--- src/rtl/mc14500b_program_loader.sv ---
// mc14500b_program_loader: frames a byte stream into 12-bit program words for the MC14500B core and sequences its reset
module mc14500b_program_loader #(
  parameter logic [7:0] SYNC_BYTE  = 8'hA5,
  parameter int         RST_CYCLES = 2,
  parameter int         WRITE_GAP  = 1
) (
  input  logic        clk_i,
  input  logic        rst_ni,
  input  logic [7:0]  rx_data_i,
  input  logic        rx_valid_i,
  output logic        rx_ready_o,
  output logic [11:0] program_cmd_o,
  output logic        program_write_o,
  output logic        core_rst_o,
  output logic        busy_o,
  output logic        error_o,
  output logic [7:0]  words_loaded_o
);
  typedef enum logic [3:0] {
    IDLE, PRE_RST, GET_CNT, GET_HI, GET_LO, WRITE, GAP, GET_CSUM, POST_RST, ERROR
  } state_t;
  localparam logic [7:0] RST_LAST = 8'(RST_CYCLES - 1);
  localparam logic [7:0] GAP_LAST = 8'(WRITE_GAP - 1);
  state_t      state_q, state_d;
  logic [7:0]  cnt_q, n_q, csum_q, words_q;
  logic [3:0]  hi_q;
  logic [11:0] cmd_q;
  logic        ready_q, write_q, core_rst_q, busy_q, error_q;
  logic        acc;
  assign acc             = rx_valid_i & ready_q;
  assign rx_ready_o      = ready_q;
  assign program_cmd_o   = cmd_q;
  assign program_write_o = write_q;
  assign core_rst_o      = core_rst_q;
  assign busy_o          = busy_q;
  assign error_o         = error_q;
  assign words_loaded_o  = words_q;
  // next-state decode; payload bytes equal to SYNC_BYTE are plain data, no resync mid-frame
  always_comb begin
    state_d = state_q;
    case (state_q)
      IDLE, ERROR: if (acc && rx_data_i == SYNC_BYTE) state_d = PRE_RST;
      PRE_RST:     if (cnt_q == RST_LAST) state_d = GET_CNT;
      GET_CNT:     if (acc) state_d = (rx_data_i == 8'h00) ? ERROR : GET_HI;
      GET_HI:      if (acc) state_d = (rx_data_i[7:4] != 4'h0) ? ERROR : GET_LO;
      GET_LO:      if (acc) state_d = WRITE;
      WRITE:       state_d = GAP;
      GAP:         if (cnt_q == GAP_LAST) state_d = (words_q < n_q) ? GET_HI : GET_CSUM;
      GET_CSUM:    if (acc) state_d = (rx_data_i == csum_q) ? POST_RST : ERROR;
      POST_RST:    if (cnt_q == RST_LAST) state_d = IDLE;
      default:     state_d = IDLE;
    endcase
  end
  // state, datapath and outputs registered from the upcoming state so they are valid on state entry
  always_ff @(posedge clk_i or negedge rst_ni) begin
    if (!rst_ni) begin
      state_q    <= IDLE;
      cnt_q      <= '0;
      n_q        <= '0;
      csum_q     <= '0;
      words_q    <= '0;
      hi_q       <= '0;
      cmd_q      <= '0;
      ready_q    <= 1'b0;
      write_q    <= 1'b0;
      core_rst_q <= 1'b0;
      busy_q     <= 1'b0;
      error_q    <= 1'b0;
    end else begin
      state_q    <= state_d;
      cnt_q      <= (state_d == state_q) ? cnt_q + 8'd1 : 8'd0;
      ready_q    <= state_d inside {IDLE, GET_CNT, GET_HI, GET_LO, GET_CSUM, ERROR};
      busy_q     <= !(state_d inside {IDLE, ERROR});
      core_rst_q <= state_d != IDLE;
      error_q    <= state_d == ERROR;
      write_q    <= state_d == WRITE;
      if (state_q inside {IDLE, ERROR} && state_d == PRE_RST) begin
        csum_q  <= '0;
        words_q <= '0;
      end else if (acc && state_q inside {GET_CNT, GET_HI, GET_LO}) begin
        csum_q <= csum_q ^ rx_data_i;
      end
      if (acc && state_q == GET_CNT) n_q <= rx_data_i;
      if (acc && state_q == GET_HI) hi_q <= rx_data_i[3:0];
      if (acc && state_q == GET_LO) cmd_q <= {hi_q, rx_data_i};
      if (state_d == WRITE) words_q <= words_q + 8'd1;
    end
  end
endmodule

--- config.mk ---
export PLATFORM = ihp-sg13g2
export DESIGN_NAME = mc14500b_program_loader
export DESIGN_NICKNAME = d
export VERILOG_FILES = /design/src/rtl/mc14500b_program_loader.sv
export SDC_FILE = /design/constraint.sdc
export NUM_CORES = 1
export LEC_CHECK = 0
export ABC_AREA = 1
export BUFFER_PORTS_ARGS = -buffer_cell sg13g2_buf_2
export CAP_MARGIN = 20
export CORE_MARGIN = 25
export CORE_UTILIZATION = 40
export DETAILED_ROUTE_END_ITERATION = 16
export PLACE_DENSITY_LB_ADDON = 0.2
export SLEW_MARGIN = 5
export SYNTH_ARGS = -nofsm -noshare
export SYNTH_HDL_FRONTEND = slang
export SYNTH_SLANG_ARGS = --single-unit
--- constraint.sdc ---
create_clock -name clk_i -period 2.92 [get_ports clk_i]
set_input_delay 0.584 -clock clk_i [delete_from_list [all_inputs] [get_ports clk_i]]
set_output_delay 0.584 -clock clk_i [all_outputs]
set_load 0.05 [all_outputs]
==> results of run 1 <==
-- worst max-delay path, cell delays in order --
cell	delay [ps]
buf_2	80
nor2_2	90
nand3_1	150
nor3_1	150
nor2_1	60
a21oi_1	90
nand3b_1	210
xnor2_1	120
nand3_1	380
nor3_2	120
-- layer usage --
layer | wire length (um) | up-vias
Metal3 | 3920 | 28
Metal2 | 5320 | 1032
Metal1 | - | 1314
Metal5 | 0 | -
Metal4 | 148 | 0
-- power by group through the flow --
stage | clock network, mW | logic (mW) | registers, mW
finish | 0.645 | 0.818 | 1.49
global route | 0.699 | 0.922 | 1.51
CTS | 0.661 | 0.828 | 1.49
detailed placement | 0 | 0.822 | 1.50
global placement | 0 | 0.817 | 1.50
floorplan | 0 | 0.539 | 1.60
-- state kept, by name, indices dropped and copies added (netlist names) --
name,count
program_write_o,1
core_rst_o,1
hi_q,4
cnt_q,8
rx_ready_o,1
program_cmd_o,12
csum_q,8
busy_o,1
state_q,4
error_o,1
n_q,8
words_loaded_o,8
-- cell usage in the layout, fill, tap and decap left out, drive strengths merged --
cell type	instances
nand2	85
buf	72
inv	58
dfrbpq	57
nor2	43
o21ai	27
nand4	15
nor3	14
nand3	13
xnor2	9
a21oi	7
a22oi	5
nor2b	4
nor4	3
nand3b	2
nand2b	2
and2	2
xor2	2
mux2	2
a21o	1
-- per-stage QoR --
stage / area, um2 / instances / setup WS (ps) / total power [mW]
floorplan: 5350 / 354 / 1250 / 2.14
global placement: 5710 / 399 / 739 / 2.32
detailed placement: 5710 / 399 / 725 / 2.33
CTS: 6140 / 423 / 1060 / 2.98
global route: 6140 / 423 / 901 / 3.13
finish: 6140 / 423 / 1060 / 2.95
-- cell type report --
type | instances | area, um2
sequential | 57 | 2790
clock inverter | 7 | 38.1
clock buffer | 17 | 392
fill | 803 | 6870
timing repair buffer | 55 | 463
inverter | 51 | 301
multi-input combinational | 236 | 2150
-- how the worst max path moves through the flow --
stage	startpoint	end	slack, ps	depth (start not counted)
global placement	rx_data_i[6]	cnt_q[2]	740	12
CTS	rx_data_i[6]	cnt_q[2]	1060	12
finish	rx_data_i[6]	cnt_q[2]	1060	10
global route	state_q[0]	cnt_q[3]	900	11
floorplan	rx_valid_i	words_loaded_o[0]	1250	10
detailed placement	rx_data_i[6]	cnt_q[2]	720	10
-- logic make-up after synthesis --
| kind of cell | count (synthesis) |
|---|---|
| simple gates | 183 |
| buf+inv | 61 |
| flops | 57 |
| compound gates | 40 |
| xor+xnor | 11 |
| mux | 2 |
==> run metrics, run 1 <==
H-tree depth=4; Comb pwr share=0.277; Finish-stage setup viols=0; clk buf depth=2; # IOs=36; final WL=9390 um; worst hold path stage count=1; P_sw=0.859 mW; crit share post-route=0.637; Mapped Nets=365; failing checks=max-fanout violations; # port buffers=35; Post-DP HPWL=~7400 um; die height=166 um; flop and latch count out of synthesis=57; cell taking the most area after synthesis=dfrbpq_1; Max Cap Viol=0; Synth Cell Area=0.00535 mm2; CORE AREA=between 0.01 and 0.015 mm2; Clock Latency Late Sink=330 ps; GR Util Metal3=0.0731; vias in the first global route=2397; Syn Inst Count=between 300 and 400; final RePlAce weighted congestion=between 0.4 and 0.5; post-synthesis xor/xnor area fraction=0.0299; commonest cells in the netlist=83 x nand2_1, 57 x dfrbpq_1, 42 x inv_1; DRC viols=0; Worst-path clk slew=30 ps; sw frac=0.291; antenna fix cells=0; overall via count from detail_route=2374; Clock Skew=11.6 ps; post-CTS setup buffer count=0; unrepaired setup endpoints after global routing=no; Reg power frac=0.505; top cell type's share of synthesized area=0.522; Max-slew headroom=0.830; Area contributors post-synth=dfrbpq_1 52%, nand2_1 11%, nor2_1 4.9%, o21ai_1 4.6%, inv_1 4.3%; Core Util, Final=0.472; Worst Path Required=between 3000 and 4000 ps; Post-synth top flop=dfrbpq_1; RR Endpoint=cnt_q[2]; Initial Util=0.411; vias per inst=5.61; number of synthesis warnings=1; Power Density=481 mW/mm2; area delta synth->final=14.8%; Root Driver=buf_4; most common cell in the synthesized netlist=nand2_1; Max Slew Vio Count=0; fraction of the mapped netlist area in simple logic gates=0.294; flop2flop setup slack=between 1000 and 1500 ps; sequential share of the synthesized area=0.522; crit path DAT=between 2000 and 2500 ps; final setup TNS=0 ps; fin crit period=1860 ps; remaining global-route overflow=0; hold_sp=cnt_q[0]; Final ANT Viol Nets=0; worst r2r path cells=12; largest family of logic cells by synthesized area=simple AND/OR/NAND/NOR gates; drt pass-1 iters=4; peak fanout along the critical path=8; Die Width=between 150 and 200 um; first-pass GRT wire length=15200 um; syn_area_per_cell=15.1 um2; Worst setup EP type=register; # clock sinks=57; share of cells above drive strength 1=0.191; status=finished with violations; Max Fclk=roughly 540 MHz; drt wl/cell=22.2 um; DR iter-0 viols=112; tap cells=0; post_cts resized=0; # hold bufs at CTS=0; Fin. Hold Viols=0; max-fanout violation count=1; NumNets Final=429; Hold Path Sink=cnt_q[0]; P_leak=453 nW; Rows=30; Metal2 usage=0.124; pin count of the biggest net entering global routing=17; post-synthesis compound-gate area fraction=0.0712; CTS tree=built; area of the die=0.0274 mm2; Clock Power Share=0.218; busiest grt layer=Metal2; initial antenna violation count=0; minimum hold slack=279 ps; Yosys cell types=30; Tightest Pin Transition=427 ps; WS Path Type=primary input to register; cell internal pwr=2.09 mW; GRT Resource Usage Total=0.0479; VDD IR max=0.00478 V; critical path launch point type=primary input; grt Metal4 use=0; CTS buffer count=17; worst hold path type=register to register; proportion of synthesized area in mux cells=0.00679; reg2reg start=state_q[0]
No activity file was read; power rests on OpenSTA's default activity.
==> inputs of run 2 (changes only) <==
Clock period 2.92 ns to 1.88 ns, I/O delays scaled along.
==> run 2 against run 1 <==
Against the previous run: via count rose by 3.7%; sequential cell count did not move; clock power rose by 57%; cell count rose by 1.4%; critical endpoint is now cnt_q[6]; the run still ends with max-fanout violations unresolved; combinational power rose by 64%; first-iteration DRC count grew 7.1%; sequential power is 56% higher; die area is the same; largest cell class unchanged; largest power group unchanged; clock skew decreased by 8.9 ps; global-route usage rose by 0.28 points.
==> run metrics, run 2 (synthesized netlist as in run 1, its figures left out) <==
status=finished with violations (unchanged); failing checks=max-fanout violations (unchanged); first-pass GRT wire length=16100 um (was 15200 um); tap cells=0 (unchanged); Clock Latency Late Sink=330 ps (about the same); die height=166 um (unchanged); Tightest Pin Transition=240 ps (was 427 ps); CTS buffer count=17 (unchanged); GRT Resource Usage Total=0.0507 (was 0.0479); CP top delay family=simple AND/OR/NAND/NOR gates (unchanged); WS Path Type=register to register (was primary input to register); DR iter-0 viols=120 (was 112); Metal3 Wirelength=3960 um (was 3920 um); clk buf depth=2 (unchanged); Worst-path clk slew=30 ps (about the same); final RePlAce weighted congestion=0.459 (was 0.464); max-fanout violation count=1 (unchanged); crit-path cells=inv_2 > buf_1 > nor2_1 > inv_1 > o21ai_1 > nor3_1 > nand4_1 > nor2b_1 > inv_1 > nand2_1 > nand3_1 > buf_4 > nor3_2 (was buf_2 > nor2_2 > nand3_1 > nor3_1 > nor2_1 > a21oi_1 > nand3b_1 > xnor2_1 > nand3_1 > nor3_2); NumNets Final=435 (was 429); crit path DAT=1800 ps (was 2040 ps); CP most frequent cell=inv_1 (was nand3_1); Buf/Inv on CP=5 (was 1); peak fanout along the critical path=8 (unchanged); Max Fclk=625 MHz; unrepaired setup endpoints after global routing=no (unchanged); Fin. Hold Viols=0 (unchanged); # IOs=36 (unchanged); Root Driver=buf_4 (unchanged); share of cells above drive strength 1=0.193 (was 0.191); Metal4 WL=244 um (was 148 um); critical path launch point type=register (was primary input); vias per inst=5.74 (was 5.61); post-CTS setup buffer count=0 (unchanged); VDD IR max=0.00940 V (was 0.00478 V); Power Density=754 mW/mm2 (was 481 mW/mm2); Clock Skew=2.68 ps (was 11.6 ps); Finished Layout Cells=429 (was 423); Worst setup EP type=register (unchanged); crit path max-delay cell type=dfrbpq_1 (was nand3_1); post_cts resized=0 (unchanged); # hold bufs at CTS=0 (unchanged); commonest non-fill, non-tap cells in the layout=83 x nand2_1, 57 x dfrbpq_1, 49 x inv_1, 36 x nor2_1, 36 x buf_2 (was 83 x nand2_1, 57 x dfrbpq_1, 49 x inv_1, 36 x nor2_1, 35 x buf_2); Die Width=166 um (unchanged); CTS tree=built (unchanged); Max-slew headroom=0.904 (was 0.830); reg2reg start=state_q[0] (unchanged); Finish-stage setup viols=0 (unchanged); vias in the first global route=2498 (was 2397); crit-path max cell delay=210 ps (was 380 ps); Max Slew Vio Count=0 (unchanged); final WL=9760 um (was 9390 um); dpl cells=405 (was 399); Largest register FFs=12 (unchanged); Max Cap Viol=0 (unchanged); DRC viols=0 (unchanged); total power=4.67 mW (was 2.95 mW); Final ANT Viol Nets=0 (unchanged); setup ws final=279 ps (was 1060 ps); worst hold path type=primary input to register (was register to register); Worst Setup SP=state_q[0] (was rx_data_i[6]); Core Util, Final=0.476 (was 0.472); initial antenna violation count=0 (unchanged); antenna fix cells=0 (unchanged); CORE AREA=0.0130 mm2 (unchanged); Post-DP HPWL=7540 um (was 7400 um); post-placement worst setup slack=43.4 ps (was 725 ps); # clock sinks=57 (unchanged); P_leak=450 nW (was 453 nW); commonest non-fill, non-tap cell in the layout=nand2_1 (unchanged); fin crit period=around 1600 ps; overall via count from detail_route=2463 (was 2374); drt wl/cell=22.8 um (was 22.2 um); area of the die=0.0274 mm2 (unchanged); hold_sp=rx_data_i[0] (was cnt_q[0]); Initial Util=0.411 (unchanged); area delta synth->final=15.7% (was 14.8%); final setup TNS=0 ps (unchanged); drt pass-1 iters=4 (unchanged); crit share post-route=0.852; # port buffers=35 (unchanged); H-tree depth=4 (unchanged); Routed Metal2 length=5560 um (was 5320 um); Rows=30 (unchanged); remaining global-route overflow=0 (unchanged); pin count of the biggest net entering global routing=17 (unchanged); Worst Path Required=2080 ps (was 3100 ps)
-- run 2: cell types whose count changed in the layout (fill, tap and decap cells not counted) --
cell,previous run,this run
buf_1,20,24
buf_2,35,36
buf_4,1,2
-- run 2: area by class of cell --
class,count,area (um2)
multi-input combinational,236,2150
fill,810,6820
timing repair buffer,61,515
clock buffer,17,392
sequential,57,2790
clock inverter,7,38.1
inverter,51,301
-- run 2: power by group --
group          internal (mW)  switching, mW
logic                  0.474          0.868
clock network          0.651          0.356
registers               2.17          0.143
total                   3.30           1.37
-- run 2: worst reg2reg max path: cells and delay by family (launching register included) --
family / cells / stage delay, ps
flip-flops: 1 / 210
buffers and inverters: 5 / 500
AND/OR/NAND/NOR: 7 / 680
AO/OA/AOI/OAI: 1 / 80
-- run 2: final timing paths --
check                              to  slack (ps)  depth (start not counted)
max in group asynchronous  state_q[1]        1080                          3
setup / recovery             cnt_q[6]         280                         13
hold / removal                hi_q[0]         250                          3
setup reg to reg             cnt_q[6]         280                         13
hold reg to reg              cnt_q[0]         280                          1
min in group asynchronous   csum_q[1]         320                          1
-- run 2: metal layers --
metal | vias to the layer above | part of all wire | global-route usage
Metal4 | 0 | 0.025 | 0.00144
Metal2 | 1101 | 0.57 | 0.135
Metal5 | - | 0 | 0
Metal3 | 36 | 0.41 | 0.0731
Metal1 | 1326 | - | -
-- run 2: stage by stage --
stage	hold slack, ps	cell area [um2]
floorplan	255	5350
global placement	275	5760
detailed placement	278	5760
CTS	238	6190
global route	235	6190
finish	249	6190
==> inputs of run 3 (changes only) <==
Clock period 1.88 ns to 1.3 ns, I/O delays scaled along.
==> run 3 against run 2 <==
Against the previous run: critical path depth is 6 higher; register-to-register slack worse by 380 ps; global-route usage is 0.42 points higher; critical path type unchanged; setup slack worse by 380 ps; first-iteration DRC count is 13% lower; largest cell class unchanged; the run ends with max-fanout violations, negative setup slack unresolved.
==> run metrics, run 3 (synthesized netlist as in run 1, its figures left out) <==
Largest register FFs=12 (unchanged); Tightest Pin Transition=224 ps (was 240 ps); share of cells above drive strength 1=0.300 (was 0.193); die height=166 um (unchanged); Max Fclk=712 MHz (was 625 MHz); Placement Cell Area=0.00640 mm2 (was 0.00576 mm2); CTS buffer count=17 (unchanged); unrepaired setup endpoints after global routing=yes (was no); Hold Path Sink=hi_q[3] (was hi_q[0]); final WL=10800 um (was 9760 um); vias per inst=5.20 (was 5.74); tap cells=0 (unchanged); total power=7.60 mW (was 4.67 mW); Root Driver=buf_4 (unchanged); antenna fix cells=0 (unchanged); first-pass GRT wire length=17400 um (was 16100 um); pin count of the biggest net entering global routing=17 (unchanged); Clock Power Share=0.206 (was 0.216); Reg power frac=0.442 (was 0.497); clk buf depth=2 (unchanged); VDD IR max=0.0143 V (was 0.00940 V); GR Util Metal3=0.0789 (was 0.0731); Final ANT Viol Nets=0 (unchanged); fillcell total=772 (was 810); Comb pwr share=0.352 (was 0.288); CP top delay family=simple AND/OR/NAND/NOR gates (unchanged); crit path DAT=1610 ps (was 1800 ps); NumNets Final=521 (was 435); P_sw=2.31 mW (was 1.37 mW); # port buffers=35 (unchanged); CORE AREA=0.0130 mm2 (unchanged); Worst Path Required=1510 ps (was 2080 ps); crit-path max cell delay=190 ps (was 210 ps); CTS tree=built (unchanged); drt wl/cell=20.6 um (was 22.8 um); P_leak=399 nW (was 450 nW); flop2flop setup slack=-110 ps (was 280 ps); sw frac=0.304 (was 0.293); initial antenna violation count=0 (unchanged); Metal2 usage=0.148 (was 0.135); Clock Latency Late Sink=330 ps (about the same); Worst-path clk slew=30 ps (about the same); # IOs=36 (unchanged); H-tree depth=4 (unchanged); Worst setup EP type=register (unchanged); setup ws final=-105 ps (was 279 ps); Post-DP HPWL=8180 um (was 7540 um); fin crit period=1410 ps (was 1600 ps); crit-path cells=inv_4 > nor2_2 > nor2_2 > nand2_2 > nand2_2 > nand2_2 > nand2_2 > nand2_2 > nand2_1 > nand2_1 > nand2_2 > nand2_2 > nand2_2 > nand3_1 > nor2_2 > nor2_2 > buf_8 > nand2_1 > nand2_1 (was inv_2 > buf_1 > nor2_1 > inv_1 > o21ai_1 > nor3_1 > nand4_1 > nor2b_1 > inv_1 > nand2_1 > nand3_1 > buf_4 > nor3_2); worst r2r path cells=19 (was 13); Max-slew headroom=0.911 (was 0.904); Max Cap Viol=0 (unchanged); DRC viols=0 (unchanged); max-fanout violation count=1 (unchanged); WS Path Type=register to register (unchanged); hold_sp=rx_data_i[3] (was rx_data_i[0]); GRT Resource Usage Total=0.0549 (was 0.0507); commonest non-fill, non-tap cells in the layout=104 x buf_1, 61 x nand2_1, 45 x dfrbpq_1, 45 x buf_2, 43 x inv_1 (was 83 x nand2_1, 57 x dfrbpq_1, 49 x inv_1, 36 x nor2_1, 36 x buf_2); cell internal pwr=5.29 mW (was 3.30 mW); Fin. Hold Viols=0 (unchanged); overall via count from detail_route=2719 (was 2463); commonest non-fill, non-tap cell in the layout=buf_1 (was nand2_1); Initial Util=0.411 (unchanged); Clock Skew=7.20 ps (was 2.68 ps); # hold bufs at CTS=0 (unchanged); # clock sinks=57 (unchanged); status=finished with violations (unchanged); RR Endpoint=words_loaded_o[6] (was cnt_q[6]); busiest grt layer=Metal2 (unchanged); remaining global-route overflow=0 (unchanged); crit share post-route=1.08 (was 0.852); worst hold path type=primary input to register (unchanged); CP most frequent cell=nand2_2 (was inv_1); Die Width=166 um (unchanged); peak fanout along the critical path=8 (unchanged); Rows=30 (unchanged); final RePlAce weighted congestion=0.480 (was 0.459); area delta synth->final=34.2% (was 15.7%); failing checks=max-fanout violations, negative setup slack (was max-fanout violations); drt pass-1 iters=4 (unchanged); Finish-stage setup viols=27 (was 0); DR iter-0 viols=105 (was 120); area of the die=0.0274 mm2 (unchanged); Max Slew Vio Count=0 (unchanged); crit path max-delay cell type=dfrbpq_2 (was dfrbpq_1); reg2reg start=words_loaded_o[1] (was state_q[0]); Buf/Inv on CP=2 (was 5); final instance area=0.00718 mm2 (was 0.00619 mm2); vias in the first global route=2813 (was 2498); grt Metal4 use=0.000962 (was 0.00144); worst hold path stage count=3 (unchanged); critical path launch point type=register (unchanged); Power Density=1060 mW/mm2 (was 754 mW/mm2)
==> run 3: how the worst max path moves through the flow <==
stage,cells after the start,endpoint,slack (ps),startpoint
CTS,19,csum_q[0],-120,words_loaded_o[2]
detailed placement,12,words_loaded_o[5],-280,rx_data_i[6]
finish,19,words_loaded_o[6],-110,words_loaded_o[1]
floorplan,18,words_loaded_o[7],-60,words_loaded_o[1]
global route,12,cnt_q[3],-220,cnt_q[4]
global placement,13,cnt_q[5],-230,rx_data_i[6]
==> run 3: worst register-to-register path, stage delays in order (launching register included) <==
cell      delay [ps]
dfrbpq_2         190
inv_4             30
nor2_2            30
nor2_2            60
nand2_2           50
nand2_2           40
nand2_2           50
nand2_2           40
nand2_2           40
nand2_1           30
nand2_1           60
nand2_2           50
nand2_2           50
nand2_2           40
nand3_1          110
nor2_2           150
nor2_2            70
buf_8             90
nand2_1           40
nand2_1           60
==> run 3: cell type report <==
type,count,area [um2],area share
multi-input combinational,236,2320,0.323
sequential,57,2810,0.392
timing repair buffer,147,1240,0.172
clock inverter,7,38.1,0.00531
inverter,51,319,0.0445
clock buffer,25,450,0.0627
==> run 3: power by group through the flow <==
stage / sequential [mW] / clock (mW) / combinational [mW]
after CTS: 3.36 / 1.59 / 2.55
after global routing: 3.41 / 1.68 / 2.96
after global placement: 3.36 / 0 / 2.31
after floorplan: 3.60 / 0 / 1.25
after detailed placement: 3.37 / 0 / 2.32
final: 3.36 / 1.57 / 2.67
==> run 3: timing repair <==
| item | 4_1_cts | 5_1_grt |
|---|---|---|
| gates resized for setup | 28 | 22 |
| endpoints found under the setup margin | 28 | 37 |
| pin swaps | 12 | 18 |
| setup buffers | 9 | 7 |
==> run 3: metal layers <==
metal,vias up,wire [um]
Metal1,1512,-
Metal2,1176,6340
Metal3,31,4210
Metal4,0,212
Metal5,-,0
==> run 3: stage by stage <==
stage               setup WS, ps  TNS (ps)  utilization  hold slack [ps]  instances
floorplan                  -61.5      -857            -              255        354
global placement            -225     -6070        0.492              271        478
detailed placement          -283     -6850        0.492              277        478
CTS                         -120     -2100        0.543              129        518
global route                -224     -4920        0.552              121        523
finish                      -105     -1790        0.552              145        523
